File: config.mk
export PLATFORM = asap7
export DESIGN_NAME = uart_avalon_bridge
export DESIGN_NICKNAME = d
export VERILOG_FILES = /design/src/rtl/uart_avalon_bridge.sv
export SDC_FILE = /design/constraint.sdc
export NUM_CORES = 1
export LEC_CHECK = 0
export ABC_AREA = 1
export BUFFER_PORTS_ARGS = -buffer_cell BUFx4_ASAP7_75t_R
export CAP_MARGIN = 20
export CORE_MARGIN = 1
export CORE_UTILIZATION = 50
export CORNER = TC
export CTS_BUF_LIST = BUFx8_ASAP7_75t_R
export CTS_CLUSTER_SIZE = 24
export DETAILED_ROUTE_END_ITERATION = 8
export PLACE_DENSITY = 0.69
export RECOVER_POWER = 25
export SLEW_MARGIN = 10
export SYNTH_ARGS = -nofsm -noshare
export SYNTH_HDL_FRONTEND = slang
export SYNTH_SLANG_ARGS = --single-unit
File: constraint.sdc
# times in ps, capacitances in fF
create_clock -name clk -period 710 [get_ports clk]
set_clock_uncertainty 5 [all_clocks]
set_input_delay 213 -clock clk [delete_from_list [all_inputs] [get_ports clk]]
set_output_delay 213 -clock clk [all_outputs]
set_load 0.5 [all_outputs]
File: src/rtl/uart_avalon_bridge.sv
// Avalon-MM serial console: DATA (addr 0) pushes TX / pops RX, CONTROL (addr 1) reports status and clears OVF.
// TX and RX byte FIFOs feed an 8N1 serializer and deserializer.
module uart_avalon_bridge #(
   parameter int CLKS_PER_BIT = 434,
   parameter int TX_DEPTH     = 16,
   parameter int RX_DEPTH     = 16
) (
   input  logic        clk,
   input  logic        rst_n,
   input  logic        av_chipselect,
   input  logic        av_address,
   input  logic        av_read_n,
   output logic [31:0] av_readdata,
   input  logic        av_write_n,
   input  logic [31:0] av_writedata,
   output logic        av_waitrequest,
   input  logic        uart_rxd,
   output logic        uart_txd
);

   localparam int TAW = (TX_DEPTH > 1) ? $clog2(TX_DEPTH) : 1;
   localparam int TCW = $clog2(TX_DEPTH) + 1;
   localparam int RAW = (RX_DEPTH > 1) ? $clog2(RX_DEPTH) : 1;
   localparam int RCW = $clog2(RX_DEPTH) + 1;
   localparam int BW  = $clog2(CLKS_PER_BIT);

   localparam logic [BW-1:0]  BAUD_LAST   = BW'(CLKS_PER_BIT - 1);
   localparam logic [BW-1:0]  BAUD_HALF   = BW'(CLKS_PER_BIT / 2 - 1);
   localparam logic [BW-1:0]  BAUD_ONE    = BW'(1);
   localparam logic [TAW-1:0] TX_PTR_LAST = TAW'(TX_DEPTH - 1);
   localparam logic [TAW-1:0] TX_PTR_ONE  = TAW'(1);
   localparam logic [TCW-1:0] TX_FULL_CNT = TCW'(TX_DEPTH);
   localparam logic [TCW-1:0] TX_CNT_ONE  = TCW'(1);
   localparam logic [RAW-1:0] RX_PTR_LAST = RAW'(RX_DEPTH - 1);
   localparam logic [RAW-1:0] RX_PTR_ONE  = RAW'(1);
   localparam logic [RCW-1:0] RX_FULL_CNT = RCW'(RX_DEPTH);
   localparam logic [RCW-1:0] RX_CNT_ONE  = RCW'(1);

   typedef enum logic [1:0] {TX_IDLE, TX_START, TX_DATA, TX_STOP} tx_state_e;
   typedef enum logic [2:0] {RX_IDLE, RX_START, RX_DATA, RX_STOP, RX_PUSH, RX_WAIT} rx_state_e;

   logic            rd_s, wr_s, rd_first_s, unused_s;
   logic            tx_push_s, tx_pop_s, tx_full_s, tx_nempty_s, tx_busy_s;
   logic            rx_push_s, rx_wr_s, rx_pop_s, rx_full_s, rx_nempty_s;
   logic            ovf_set_s, ovf_clr_s;

   logic            rd_ack_q, rd_ack_d;
   logic            ovf_q, ovf_d;
   logic [31:0]     rdata_q, rdata_d;

   logic [7:0]      tx_mem_q [TX_DEPTH];
   logic [TAW-1:0]  tx_wptr_q, tx_wptr_d, tx_rptr_q, tx_rptr_d;
   logic [TCW-1:0]  tx_count_q, tx_count_d;
   tx_state_e       tx_state_q, tx_state_d;
   logic [BW-1:0]   tx_baud_q, tx_baud_d;
   logic [2:0]      tx_bit_q, tx_bit_d;
   logic [7:0]      tx_shift_q, tx_shift_d;
   logic            txd_q, txd_d;

   logic [7:0]      rx_mem_q [RX_DEPTH];
   logic [RAW-1:0]  rx_wptr_q, rx_wptr_d, rx_rptr_q, rx_rptr_d;
   logic [RCW-1:0]  rx_count_q, rx_count_d;
   rx_state_e       rx_state_q, rx_state_d;
   logic [BW-1:0]   rx_baud_q, rx_baud_d;
   logic [2:0]      rx_bit_q, rx_bit_d;
   logic [7:0]      rx_shift_q, rx_shift_d;
   logic            rxd_meta_q, rxd_meta_d, rxd_sync_q, rxd_sync_d;

   // A simultaneous read and write is illegal; the write loses.
   assign rd_s        = av_chipselect & ~av_read_n;
   assign wr_s        = av_chipselect & ~av_write_n & ~rd_s;
   assign rd_first_s  = rd_s & ~rd_ack_q;
   assign tx_full_s   = (tx_count_q == TX_FULL_CNT);
   assign tx_nempty_s = (tx_count_q != {TCW{1'b0}});
   assign tx_busy_s   = (tx_state_q != TX_IDLE) | tx_nempty_s;
   assign rx_full_s   = (rx_count_q == RX_FULL_CNT);
   assign rx_nempty_s = (rx_count_q != {RCW{1'b0}});
   assign tx_push_s   = wr_s & ~av_address & ~tx_full_s;
   assign rx_pop_s    = rd_first_s & ~av_address & rx_nempty_s;
   assign rx_wr_s     = rx_push_s & (~rx_full_s | rx_pop_s);
   assign ovf_set_s   = rx_push_s & rx_full_s & ~rx_pop_s;
   assign ovf_clr_s   = wr_s & av_address & av_writedata[2];
   assign unused_s    = ^av_writedata[31:8];

   assign av_waitrequest = rst_n & (rd_first_s | (wr_s & ~av_address & tx_full_s));
   assign av_readdata    = rdata_q;
   assign uart_txd       = txd_q;

   always_comb begin
      rd_ack_d = rd_first_s;
      ovf_d    = ovf_set_s | (ovf_q & ~ovf_clr_s);
      rdata_d  = rdata_q;
      if (rd_first_s) begin
         if (!av_address) begin
            if (rx_nempty_s) begin
               rdata_d = {16'(rx_count_q - RX_CNT_ONE), 1'b1, 7'b0000000, rx_mem_q[rx_rptr_q]};
            end else begin
               rdata_d = 32'h0000_0000;
            end
         end else begin
            rdata_d = {16'(TX_FULL_CNT - tx_count_q), 13'h0000, ovf_q, tx_busy_s, rx_nempty_s};
         end
      end else begin
         rdata_d = rdata_q;
      end
   end

   always_ff @(posedge clk) begin
      if (!rst_n) begin
         rd_ack_q <= 1'b0;
         ovf_q    <= 1'b0;
         rdata_q  <= 32'h0000_0000;
      end else begin
         rd_ack_q <= rd_ack_d;
         ovf_q    <= ovf_d;
         rdata_q  <= rdata_d;
      end
   end

   // Pointer/occupancy bookkeeping; a push and a pop together leave the count unchanged, even when full.
   always_comb begin
      tx_wptr_d  = tx_wptr_q;
      tx_rptr_d  = tx_rptr_q;
      rx_wptr_d  = rx_wptr_q;
      rx_rptr_d  = rx_rptr_q;
      if (tx_push_s) begin
         tx_wptr_d = (tx_wptr_q == TX_PTR_LAST) ? {TAW{1'b0}} : tx_wptr_q + TX_PTR_ONE;
      end else begin
         tx_wptr_d = tx_wptr_q;
      end
      if (tx_pop_s) begin
         tx_rptr_d = (tx_rptr_q == TX_PTR_LAST) ? {TAW{1'b0}} : tx_rptr_q + TX_PTR_ONE;
      end else begin
         tx_rptr_d = tx_rptr_q;
      end
      if (rx_wr_s) begin
         rx_wptr_d = (rx_wptr_q == RX_PTR_LAST) ? {RAW{1'b0}} : rx_wptr_q + RX_PTR_ONE;
      end else begin
         rx_wptr_d = rx_wptr_q;
      end
      if (rx_pop_s) begin
         rx_rptr_d = (rx_rptr_q == RX_PTR_LAST) ? {RAW{1'b0}} : rx_rptr_q + RX_PTR_ONE;
      end else begin
         rx_rptr_d = rx_rptr_q;
      end
      case ({tx_push_s, tx_pop_s})
         2'b10:   tx_count_d = tx_count_q + TX_CNT_ONE;
         2'b01:   tx_count_d = tx_count_q - TX_CNT_ONE;
         default: tx_count_d = tx_count_q;
      endcase
      case ({rx_wr_s, rx_pop_s})
         2'b10:   rx_count_d = rx_count_q + RX_CNT_ONE;
         2'b01:   rx_count_d = rx_count_q - RX_CNT_ONE;
         default: rx_count_d = rx_count_q;
      endcase
   end

   always_ff @(posedge clk) begin
      if (!rst_n) begin
         tx_wptr_q  <= {TAW{1'b0}};
         tx_rptr_q  <= {TAW{1'b0}};
         tx_count_q <= {TCW{1'b0}};
         rx_wptr_q  <= {RAW{1'b0}};
         rx_rptr_q  <= {RAW{1'b0}};
         rx_count_q <= {RCW{1'b0}};
      end else begin
         tx_wptr_q  <= tx_wptr_d;
         tx_rptr_q  <= tx_rptr_d;
         tx_count_q <= tx_count_d;
         rx_wptr_q  <= rx_wptr_d;
         rx_rptr_q  <= rx_rptr_d;
         rx_count_q <= rx_count_d;
      end
   end

   // Storage carries no reset; occupancy alone decides what is valid.
   always_ff @(posedge clk) begin
      if (tx_push_s) begin
         tx_mem_q[tx_wptr_q] <= av_writedata[7:0];
      end
      if (rx_wr_s) begin
         rx_mem_q[rx_wptr_q] <= rx_shift_q;
      end
   end

   always_comb begin
      tx_state_d = tx_state_q;
      tx_baud_d  = tx_baud_q;
      tx_bit_d   = tx_bit_q;
      tx_shift_d = tx_shift_q;
      txd_d      = txd_q;
      tx_pop_s   = 1'b0;
      case (tx_state_q)
         TX_IDLE: begin
            txd_d = 1'b1;
            if (tx_nempty_s) begin
               tx_pop_s   = 1'b1;
               tx_shift_d = tx_mem_q[tx_rptr_q];
               tx_baud_d  = {BW{1'b0}};
               txd_d      = 1'b0;
               tx_state_d = TX_START;
            end else begin
               tx_state_d = TX_IDLE;
            end
         end
         TX_START: begin
            if (tx_baud_q == BAUD_LAST) begin
               tx_baud_d  = {BW{1'b0}};
               tx_bit_d   = 3'd0;
               txd_d      = tx_shift_q[0];
               tx_state_d = TX_DATA;
            end else begin
               tx_baud_d  = tx_baud_q + BAUD_ONE;
            end
         end
         TX_DATA: begin
            if (tx_baud_q == BAUD_LAST) begin
               tx_baud_d = {BW{1'b0}};
               if (tx_bit_q == 3'd7) begin
                  txd_d      = 1'b1;
                  tx_state_d = TX_STOP;
               end else begin
                  tx_bit_d   = tx_bit_q + 3'd1;
                  tx_shift_d = {1'b0, tx_shift_q[7:1]};
                  txd_d      = tx_shift_q[1];
               end
            end else begin
               tx_baud_d = tx_baud_q + BAUD_ONE;
            end
         end
         TX_STOP: begin
            // Chain straight into the next start bit so queued bytes leave without an idle gap.
            if (tx_baud_q == BAUD_LAST) begin
               tx_baud_d = {BW{1'b0}};
               if (tx_nempty_s) begin
                  tx_pop_s   = 1'b1;
                  tx_shift_d = tx_mem_q[tx_rptr_q];
                  txd_d      = 1'b0;
                  tx_state_d = TX_START;
               end else begin
                  txd_d      = 1'b1;
                  tx_state_d = TX_IDLE;
               end
            end else begin
               tx_baud_d = tx_baud_q + BAUD_ONE;
            end
         end
         default: begin
            txd_d      = 1'b1;
            tx_state_d = TX_IDLE;
         end
      endcase
   end

   always_ff @(posedge clk) begin
      if (!rst_n) begin
         tx_state_q <= TX_IDLE;
         tx_baud_q  <= {BW{1'b0}};
         tx_bit_q   <= 3'd0;
         tx_shift_q <= 8'h00;
         txd_q      <= 1'b1;
      end else begin
         tx_state_q <= tx_state_d;
         tx_baud_q  <= tx_baud_d;
         tx_bit_q   <= tx_bit_d;
         tx_shift_q <= tx_shift_d;
         txd_q      <= txd_d;
      end
   end

   always_comb begin
      rxd_meta_d = uart_rxd;
      rxd_sync_d = rxd_meta_q;
      rx_state_d = rx_state_q;
      rx_baud_d  = rx_baud_q;
      rx_bit_d   = rx_bit_q;
      rx_shift_d = rx_shift_q;
      rx_push_s  = 1'b0;
      case (rx_state_q)
         RX_IDLE: begin
            if (!rxd_sync_q) begin
               rx_baud_d  = {BW{1'b0}};
               rx_state_d = RX_START;
            end else begin
               rx_state_d = RX_IDLE;
            end
         end
         RX_START: begin
            // Mid-bit check rejects glitches shorter than half a bit.
            if (rx_baud_q == BAUD_HALF) begin
               rx_baud_d = {BW{1'b0}};
               rx_bit_d  = 3'd0;
               if (rxd_sync_q) begin
                  rx_state_d = RX_IDLE;
               end else begin
                  rx_state_d = RX_DATA;
               end
            end else begin
               rx_baud_d = rx_baud_q + BAUD_ONE;
            end
         end
         RX_DATA: begin
            if (rx_baud_q == BAUD_LAST) begin
               rx_baud_d  = {BW{1'b0}};
               rx_shift_d = {rxd_sync_q, rx_shift_q[7:1]};
               if (rx_bit_q == 3'd7) begin
                  rx_state_d = RX_STOP;
               end else begin
                  rx_bit_d   = rx_bit_q + 3'd1;
               end
            end else begin
               rx_baud_d = rx_baud_q + BAUD_ONE;
            end
         end
         RX_STOP: begin
            if (rx_baud_q == BAUD_LAST) begin
               rx_baud_d  = {BW{1'b0}};
               rx_state_d = rxd_sync_q ? RX_PUSH : RX_WAIT;
            end else begin
               rx_baud_d = rx_baud_q + BAUD_ONE;
            end
         end
         RX_PUSH: begin
            rx_push_s  = 1'b1;
            rx_state_d = RX_IDLE;
         end
         RX_WAIT: begin
            if (rxd_sync_q) begin
               rx_state_d = RX_IDLE;
            end else begin
               rx_state_d = RX_WAIT;
            end
         end
         default: begin
            rx_state_d = RX_IDLE;
         end
      endcase
   end

   always_ff @(posedge clk) begin
      if (!rst_n) begin
         rxd_meta_q <= 1'b1;
         rxd_sync_q <= 1'b1;
         rx_state_q <= RX_IDLE;
         rx_baud_q  <= {BW{1'b0}};
         rx_bit_q   <= 3'd0;
         rx_shift_q <= 8'h00;
      end else begin
         rxd_meta_q <= rxd_meta_d;
         rxd_sync_q <= rxd_sync_d;
         rx_state_q <= rx_state_d;
         rx_baud_q  <= rx_baud_d;
         rx_bit_q   <= rx_bit_d;
         rx_shift_q <= rx_shift_d;
      end
   end

endmodule

# After elaboration in Yosys (flattened, before gate mapping)
# Memory sizes are Yosys's and may differ from the RTL's. A register that Yosys moved wholly into a read port is not among the register bits.
# Index checks and enable logic that the tools add are counted.
# totals
ff_bits	108
output_inout_bits	34
ramBits	256
input_bits	39
memories	2
word_cells	182
# classes
addsub	14
bitwise	29
mux	61
eq_ne	35
reduce_logical	21
# mem_list
name	words	width	read_ports	rd_ports_with_merged_regs	write_ports	line_no	text
rx_mem_q	16	8	1	1	1	60	logic [7:0] rx_mem_q [RX_DEPTH];
tx_mem_q	16	8	1	1	1	51	logic [7:0] tx_mem_q [TX_DEPTH];
# ops
op	count
$mux 32	2
$mux 9	5
$mux 3	11
$mux 4	8
$mux 8	4
$pmux 9 s3	1
$ne 2x2->1 const B	12
$pmux 8 s3	1
$pmux 5 s2	2
$reduce_and 4->1	5
$add 9x1->9 const B	2
$eq 9x9->1 const B	2
$pmux 9 s2	1
$add 4x1->4 const B	4
$and 1x1->1	16
$eq 4x4->1 const B	4
$mux 1	15
$pmux 3 s5	1
$eq 3x3->1 const B	4
$pmux 3 s2	2
$add 5x1->5 const B	2
$eq 5x5->1 const B	2
$mux 2	5
$reduce_bool 2->1	5
other kinds (22)	44

# Longest topological paths before layout
# Gate-level depths: netlist (run 1).
# logic_depth
ltp_word	9
depth_mapped	15

# Worst setup path after synthesis (run 1)
# OpenSTA, ideal clock, no wires.
# synth_path
kind	input to register
startpoint	in av_address
endpoint	reg rx_count_q[3]
setup_ps	20.8
path_slack_ps	135.2
arrival_ps	549.0
cell_stages	11
cell_sequence	BUFx2 > AOI21x1 > NAND2x2 > INVx2 > NAND2x1 > FAx1 > INVx1 > FAx1 > XNOR2x2 > XOR2x2 > AOI21x1
# synth_via
elab_chain_cells	7
word_cells_on_any_way	9
cone_classes	eq/ne: 2; mux: 1; bitwise: 5; reduce/logical: 1
# synth_lines
item	line_no	text
start: declaration	11	input logic av_address,
$not 1->1 *	79	assign rx_pop_s = rd_first_s & ~av_address & rx_nempty_s;
$and 1x1->1 * (2 in series)	79	
$or 1x1->1	80	assign rx_wr_s = rx_push_s & (~rx_full_s | rx_pop_s);
$and 1x1->1	80	
$eq 2x1->1 / $eq 2x2->1 (equally long branches)	151	case ({rx_wr_s, rx_pop_s})
$pmux 5 s2 / $reduce_bool 2->1 (equally long branches)	--	
end signal: assignment	165	rx_count_q <= {RCW{1'b0}};
end signal: assignment	172	rx_count_q <= rx_count_d;
end: declaration	62	logic [RCW-1:0] rx_count_q, rx_count_d;
# Mark *: on every way between the ends. The rest lies on a longest branch, timed or not.
# A chain may end at the register's enable or synchronous reset.

# Worst setup path in the final report (run 1)
# layout_path
startpoint	in av_read_n
endpoint	out av_waitrequest
# layout_via
elab_chain_cells	8
word_cells_on_any_way	9
cone_classes	bitwise: 9
# layout_lines
item	line_no	text
start: declaration	12	input logic av_read_n,
$not 1->1 *	70	assign rd_s = av_chipselect & ~av_read_n;
$and 1x1->1 *	70	
$not 1->1	71	assign wr_s = av_chipselect & ~av_write_n & ~rd_s;
$and 1x1->1	71	
$and 1x1->1 (2 in series)	85	assign av_waitrequest = rst_n & (rd_first_s | (wr_s & ~av_address & tx_full_s));
$or 1x1->1 *	85	
$and 1x1->1 *	85	
end: declaration	16	output logic av_waitrequest,
# Marks and branches as above.

==> impl_metrics.yaml, run 1 <==
status:
  outcome: "complete, no violations"
timing:
  tightest_slew_ps: 269
  slew_headroom_pct: 15.8
  max_freq_ghz: 1.67
  fin_crit_ps: 600
  setup_viol_count_final: 0
  maxSlewViolCount: 0
  hold_viol_final: 0
  fin_crit_sh_pct: 84.6
  tns_ps: 0
  rsz0062_at_grt: "no"
clock_network:
  clk_latency_ps: 89
  cts.sinks: 355
  h-tree-depth: 2
  cts_setup_buffers: 0
  cts_hold_buf: 0
  ctsResizeCount: 0
  cts_inserted_buffers: 44
  cts_tree: "done"
  clk_path_buf_depth: 3
  clk_pin_slew_worst_paths_ps: 15
  clockRootBuffer: "BUFx8"
global_route:
  grt-ovfl-total: 0
  grt_first_pass_wirelength_um: 8940
  grt_max_degree: 81
  track_usage_pct: 10.6
  grt_pass1_vias: 17200
synthesis:
  synth_cells: 2156
  synth_most_common_cell: "AO21x1"
  synth_common_cells: "AO21x1, DFFHQNx1, NAND2x1, AOI21x1, BUFx2"
  netlist_area_um2: 272
  async_reset_ff_share_pct: 0
  synthFlopType: "DFFHQNx1"
  ys.warnings.count: 1
  netlist_top_cells_area: "DFFHQNx1, AO21x1, AOI21x1"
  yosys.area.top_type: "DFFHQNx1"
  synth_area_per_cell_um2: 0.126
  ys_seq_area_share_pct: 38.1
  synth_seq_cells: 355
  yosysUniqueCellTypes: 34
  synth_top_area_share_pct: 38.1
power:
  vdd_drop_max_mv: 2.93
  powerDensity_nw_per_um2: 5880
  seqPwrFrac_pct: 41.4
  netSwitchingFraction_pct: 32.2
  clkPwrFrac_pct: 30.4
  p_int_mw: 1.11
  p_sw_mw: 0.529
  p_comb_share_pct: 28.2
  power.leakage_nw: 262
floorplan:
  coreArea_um2: 540
  die_h_um: 25.3
  start_util_pct: 50.3
  io-pin-count: 73
  fp-row-count: 86
  die_w_um: 25.3
  die-area_um2: 641
min_path:
  hold_path_class: "flip-flop to flip-flop"
  min-delay-start: "rxd_meta_q"
setup_path:
  crit_start: "av_read_n"
  crit_path_frequent_cell: "BUFx4"
  critPathTopFamily: "buffers and inverters"
  slowest_delay_ps: 40
  path_class: "input port to primary output"
  critPathLaunchType: "input port"
  critPathRequiredTime_ps: 492
  cp.arrival_ps: 382
  path_cells: "BUFx4, INVx1, AND3x1, BUFx2, AND2x2, AO21x1, BUFx4"
  worstPathMaxFanout: 12
  worstReg2RegStart: "rx_count_q[0]"
  end_kind: "primary output"
  cp.buffers_inverters: 4
  cp_slowest_cell: "BUFx2"
route:
  viasPerCell: 8.16
  drc: 0
  vias: 18600
  ant_nets: 0
  totalWireLength_um: 5690
  drt-wirelength-per-cell_um: 2.50
  drt-pass1-iter-count: 4
  dr.first_iter.drc_count: 361
final_layout:
  synthToLayoutAreaGrowth_pct: 2.91
  antennaDiodeCount: 0
  drive_gt1_share_pct: 13.4
  stdcell_count: 2278
  layout.nets: 2117
place:
  dp_hpwl_um: 3560
  io_buffer_count: 41
  gp_congestion: 0.565
  dp.cells: 2200
job:
  max_cap_violations: 0
[cell type report]
| cell class | instances | area (um^2) |
|---|---|---|
| Fill cell | 2724 | 261 |
| Sequential cell | 355 | 104 |
| Clock buffer | 59 | 10.3 |
| Multi-Input combinational cell | 1441 | 146 |
| Inverter | 157 | 6.90 |
| Tap cell | 172 | 5.02 |
| Timing Repair Buffer | 68 | 6.59 |
| Tie cell | 7 | 0.306 |
| Clock inverter | 19 | 0.904 |
[sequential cells by signal, summed over array words and instances (netlist names), 8 cells and up, named ones only]
signal / cells
av_readdata: 15
rx_baud_q: 9
rx_mem_q: 128
rx_shift_q: 8
tx_baud_q: 9
tx_mem_q: 128
tx_shift_q: 8
[per-layer routing]
metal,routed length [um],track usage (%),vias up
M4,593,2.91,94
M6,0,0,0
M5,109,1.78,0
M7,0,0,-
M1,-,-,7184
M3,2700,20.8,1010
M2,2290,26.3,10300
[cell usage in the layout (no fill, tap or decap), types with 5 or more instances in the layout]
| cell type | count |
|---|---|
| AND2x2 | 44 |
| AND3x1 | 50 |
| AND4x1 | 5 |
| AND5x1 | 16 |
| AO21x1 | 370 |
| AOI21x1 | 202 |
| BUFx2 | 5 |
| BUFx3 | 21 |
| BUFx4 | 41 |
| BUFx8 | 59 |
| DFFHQNx1 | 353 |
| INVx1 | 172 |
| NAND2x1 | 228 |
| NAND3x1 | 8 |
| NOR2x1 | 83 |
| NOR2x2 | 6 |
| NOR3x1 | 71 |
| OA21x2 | 76 |
| OAI21x1 | 88 |
| OR3x1 | 44 |
| OR4x1 | 115 |
| TIELOx1 | 7 |
| XOR2x2 | 9 |
[path summary, 6_finish.rpt]
path	to	slack, ps	cells past startpoint
worst max-delay path	av_waitrequest	110	7
worst min-delay path	rxd_sync_q	42	1
worst max register to register	rx_count_q[3]	168	12
worst min register to register	rxd_sync_q	42	1
[metrics by stage]
stage / setup slack [ps] / instance area (um^2) / util (%) / hold slack, ps / total power, mW
after floorplan: 135 / 272 / - / 40.7 / 1.11
after global placement: 105 / 269 / 49.7 / 42.0 / 1.16
after detailed placement: 99.9 / 269 / 49.7 / 41.8 / 1.16
after CTS: 113 / 280 / 51.8 / 42.0 / 1.65
after global routing: 106 / 280 / 51.8 / 43.5 / 1.70
final: 110 / 280 / 51.8 / 41.5 / 1.64
[power by group through the flow]
stage / Sequential, mW / Clock (mW) / Combinational (mW)
6_report: 0.681 / 0.500 / 0.463
5_1_grt: 0.683 / 0.524 / 0.488
4_1_cts: 0.682 / 0.503 / 0.465
3_5_place_dp: 0.700 / 0 / 0.464
3_3_place_gp: 0.699 / 0 / 0.460
2_1_floorplan: 0.695 / 0 / 0.418
[kinds of logic (layout without fill, tap and decap cells)]
group,Yosys count,in the layout,share of synthesized area (%)
other cells,1,7,0.0161
fa+ha+maj,4,4,0.300
compound gates,749,749,27.9
buf+inv,359,303,8.12
flops,355,355,38.1
xor+xnor,13,13,0.767
simple gates,675,675,24.9
Power figures use the tool's default switching activity.
==> inputs of run 2 (changes only) <==
Settings changed: PLACE_DENSITY 0.69 to 0.71.
Clock period 710 ps to 510 ps, I/O delays scaled along.
==> run 2 against run 1 <==
Global-route usage shrank 0.17 points. Largest power group unchanged. Cell area grew 1.1%. Hold slack lost 2.4 ps. Combinational power grew 40%. Flip-flop and latch count is the same. Non-clock buffer count grew 24. Die area is the same. Worst setup slack lost 59 ps. First-iteration DRC count grew 38%. Largest cell class unchanged. Sequential share of layout area shrank 0.40 points.
==> impl_metrics.yaml, run 2 (synthesis gave the netlist of run 1 again) <==
clock_network:
  cts_hold_buf: 0
  h-tree-depth: 2
  clk_pin_slew_worst_paths_ps: 15
  cts_inserted_buffers: 43
  cts_tree: "done"
  cts.sinks: 355
  cts_setup_buffers: 0
  clk_path_buf_depth: 3
  clockRootBuffer: "BUFx8"
  ctsResizeCount: 0
  clk_latency_ps: 87
final_layout:
  final_area_um2: 283
  synthToLayoutAreaGrowth_pct: 4.03
  layout_common_cells: "AO21x1, DFFHQNx1, NAND2x1"
  final_common_cell: "AO21x1"
  fill_cells: 2719
  drive_gt1_share_pct: 14.8
  antennaDiodeCount: 0
  layout.nets: 2140
global_route:
  grt_use_m3_pct: 21.1
  grt-ovfl-total: 0
  track_usage_pct: 10.5
  grt_first_pass_wirelength_um: 8820
  top_usage_layer: "M2"
  grt_use_m2_pct: 25.8
  grt_pass1_vias: 17000
  grt_max_degree: 73
  grtUsagem4_pct: 2.27
setup_path:
  end_kind: "primary output"
  reg2reg_depth: 9
  r2r-end: "rx_wptr_q[3]"
  r2r_slack_ps: 76
  cp.arrival_ps: 301
  critPathLaunchType: "input port"
  worstReg2RegStart: "rx_count_q[2]"
  worstPathMaxFanout: 6
  critPathRequiredTime_ps: 352
  path_class: "input port to primary output"
timing:
  slew_headroom_pct: 14.0
  setup_viol_count_final: 0
  fin_crit_ps: 459
  tns_ps: 0
  tightest_slew_ps: 275
  fin_crit_sh_pct: 90.1
  hold_viol_final: 0
  layout_setup_ws_ps: 50.7
  max_freq_ghz: 2.18
  rsz0062_at_grt: "no"
  maxSlewViolCount: 0
place:
  gp_congestion: 0.562
  io_buffer_count: 41
  dp_hpwl_um: 3580
  dpl_cell_area_um2: 271
  pre_cts_slack_ps: 9.97
power:
  powerDensity_nw_per_um2: 8220
  p_int_mw: 1.58
  vdd_drop_max_mv: 3.48
  netSwitchingFraction_pct: 32.0
  seqPwrFrac_pct: 40.7
  p_comb_share_pct: 28.0
  p_sw_mw: 0.743
  clkPwrFrac_pct: 31.3
  power.leakage_nw: 268
floorplan:
  coreArea_um2: 540
  fp-row-count: 86
  die-area_um2: 641
  die_w_um: 25.3
  io-pin-count: 73
  die_h_um: 25.3
  start_util_pct: 50.3
min_path:
  min_to: "rxd_sync_q"
  hold_path_class: "flip-flop to flip-flop"
  min-delay-start: "rxd_meta_q"
  holdPathStages: 1
route:
  viasPerCell: 8.14
  dr.first_iter.drc_count: 498
  drc: 0
  ant_nets: 0
  totalWireLength_um: 5650
  m4WireLength_um: 630
  drt-wirelength-per-cell_um: 2.45
  wl_m3_um: 2720
  drt-pass1-iter-count: 4
  vias: 18800
  wl_m2_um: 2220
job:
  max_cap_violations: 0
status:
  outcome: "complete, no violations"
## run 2: power groups by stage
stage / logic (mW) / registers (mW) / clock network (mW)
finish: 0.650 / 0.947 / 0.727
global route: 0.683 / 0.949 / 0.758
CTS: 0.649 / 0.947 / 0.731
detailed placement: 0.648 / 0.973 / 0
global placement: 0.642 / 0.973 / 0
floorplan: 0.582 / 0.968 / 0
## run 2: worst max-delay path by stage
stage / start / to / slack [ps] / cells past startpoint
after global placement: av_read_n / rx_count_q[3] / 13 / 12
after detailed placement: av_read_n / rx_count_q[3] / 10 / 12
after floorplan: av_address / rx_count_q[3] / 8 / 11
final: av_read_n / av_waitrequest / 51 / 6
after global routing: av_read_n / av_waitrequest / 48 / 6
after CTS: av_read_n / av_waitrequest / 45 / 6
## run 2: routing by layer
layer	share of wire (%)	vias up
M1	-	7233
M2	39	10300
M3	48	1130
M4	11	82
M5	1.6	0
M6	0	0
M7	0	-
## run 2: per-stage QoR
step	hold WS (ps)	total power, mW	utilization (%)	instances
final	39.1	2.32	52.3	2304
after global routing	40.9	2.39	52.3	2304
after detailed placement	41.6	1.62	50.2	2224
after global placement	42.4	1.61	50.2	2224
after floorplan	40.7	1.55	-	2162
after CTS	39.7	2.33	52.4	2304
## run 2: critical path, stage by stage
cell and delay, ps:
BUFx4 23, INVx1 9, AND3x1 45, AND2x2 32
AO21x1 16, BUFx4 22
## run 2: layout make-up
type / instances / area [um^2] / share of cell area, %
clock buffer: 63 / 11.0 / 3.90
clock inverter: 17 / 0.889 / 0.314
inverter: 157 / 6.90 / 2.44
multi-input combinational: 1441 / 146 / 51.7
sequential: 355 / 104 / 36.6
tap: 172 / 5.02 / 1.77
tie: 7 / 0.306 / 0.108
timing repair buffer: 92 / 8.95 / 3.16
==> inputs of run 3 (changes only) <==
Settings changed: BUFFER_PORTS_ARGS -buffer_cell BUFx4_ASAP7_75t_R to -buffer_cell BUFx3_ASAP7_75t_R.
==> run 3 against run 2 <==
Clock power fell by 9.8%. Sequential share of layout area rose by 0.47 points. Global-route usage barely moved. Worst setup slack got worse by 13 ps. Combinational power fell by 1%. Power fell by 3.4%. Flip-flop and latch count did not move. Die area did not move. Non-clock buffer count fell by 10. Register-to-register slack got worse by 16 ps. First-iteration DRC count fell by 33%. Via count fell by 0.26%. Critical path type unchanged. Critical endpoint unchanged. Largest cell class unchanged. Largest power group unchanged. Highest routed layer unchanged.
==> impl_metrics.yaml, run 3 (synthesis gave the netlist of run 1 again) <==
route:
  drt-pass1-iter-count: 4
  dr.first_iter.drc_count: 335
  wl_m3_um: 2690
  wl_m2_um: 2270
  totalWireLength_um: 5630
  drc: 0
  drt-wirelength-per-cell_um: 2.46
  ant_nets: 0
  viasPerCell: 8.18
  vias: 18700
  m4WireLength_um: 570
clock_network:
  cts_inserted_buffers: 43
  clockRootBuffer: "BUFx8"
  cts_setup_buffers: 0
  cts_tree: "done"
  clk_path_buf_depth: 3
  cts_hold_buf: 0
  clk_latency_ps: 87
  clk_pin_slew_worst_paths_ps: 15
  ctsResizeCount: 0
  cts.sinks: 355
  h-tree-depth: 2
final_layout:
  final_area_um2: 279
  antennaDiodeCount: 0
  layout_common_cells: "AO21x1, DFFHQNx1, NAND2x1"
  synthToLayoutAreaGrowth_pct: 2.71
  seqCellArea_um2: 104
  multi_input_area_um2: 146
  fill_cells: 2697
  drive_gt1_share_pct: 13.9
  layout.nets: 2130
  final_common_cell: "AO21x1"
global_route:
  grt_first_pass_wirelength_um: 8810
  track_usage_pct: 10.4
  grt-ovfl-total: 0
  grt_max_degree: 73
  grt_pass1_vias: 16900
place:
  dp_hpwl_um: 3540
  dpl_cell_area_um2: 270
  gp_congestion: 0.566
  io_buffer_count: 41
job:
  max_cap_violations: 0
status:
  outcome: "complete, no violations"
setup_path:
  worstPathMaxFanout: 12
  path_cells: "BUFx2, INVx1, AND3x1, BUFx2, AND2x2, AO21x1, BUFx3"
  critPathLaunchType: "input port"
  crit_path_frequent_cell: "BUFx2"
  crit_start: "av_read_n"
  cp.arrival_ps: 314
  worstReg2RegStart: "rx_count_q[0]"
  slowest_delay_ps: 40
  path_class: "input port to primary output"
  cp_slowest_cell: "BUFx2"
  end_kind: "primary output"
  critPathRequiredTime_ps: 352
floorplan:
  start_util_pct: 50.3
  io-pin-count: 73
  die-area_um2: 641
  fp-row-count: 86
  die_w_um: 25.3
  die_h_um: 25.3
  coreArea_um2: 540
power:
  netSwitchingFraction_pct: 32.7
  powerDensity_nw_per_um2: 8040
  p_sw_mw: 0.733
  seqPwrFrac_pct: 42.2
  power.leakage_nw: 261
  p_comb_share_pct: 28.6
  vdd_drop_max_mv: 2.68
  p_int_mw: 1.51
  clkPwrFrac_pct: 29.2
timing:
  max_freq_ghz: 2.12
  fin_crit_sh_pct: 92.6
  tns_ps: 0
  rsz0062_at_grt: "no"
  fin_crit_ps: 472
  setup_viol_count_final: 0
  slew_headroom_pct: 16.5
  hold_viol_final: 0
  maxSlewViolCount: 0
  tightest_slew_ps: 267
min_path:
  hold_path_class: "flip-flop to flip-flop"
  min-delay-start: "rxd_meta_q"
-- run 3: critical path, delay by kind of cell --
family	cells	cell delay [ps]
AO/OA/AOI/OAI	1	16
buffers and inverters	4	83
AND/OR/NAND/NOR	2	61
-- run 3: routing by layer --
metal	global-route usage (%)	share of wire [%]
M2	26.2	40
M4	2.23	10
M6	0	0
M5	1.67	1.7
M7	0	0
M3	20.6	48
-- run 3: final cells by class --
type                       instances  area share [%]
clock buffer                      53            3.32
clock inverter                    20           0.360
inverter                         157            2.47
multi-input combinational       1441            52.3
sequential                       355            37.1
tap                              172            1.80
tie                                7           0.110
timing repair buffer              82            2.53
-- run 3: final timing paths --
check / cells after the start / slack, ps / to
worst max-delay path: 7 / 38 / av_waitrequest
worst min-delay path: 1 / 40 / rxd_sync_q
worst max register to register: 9 / 60 / rx_mem_q[2][2]
worst min register to register: 1 / 40 / rxd_sync_q
-- run 3: metrics by stage --
step	setup WS, ps	util, %	power, mW	hold slack [ps]	cells
6_report	37.8	51.7	2.25	40.1	2287
4_1_cts	44.6	51.8	2.25	40.3	2287
2_1_floorplan	8.03	-	1.55	40.7	2162
5_1_grt	32.9	51.7	2.31	42.5	2287
3_5_place_dp	36.1	49.9	1.62	42.5	2214
3_3_place_gp	38.0	49.9	1.61	42.8	2214
-- run 3: power by group through the flow --
stage,logic [mW],clock network (mW),registers (mW)
2_1_floorplan,0.582,0,0.968
3_3_place_gp,0.636,0,0.973
3_5_place_dp,0.642,0,0.974
4_1_cts,0.643,0.662,0.948
5_1_grt,0.674,0.689,0.950
6_report,0.642,0.656,0.948
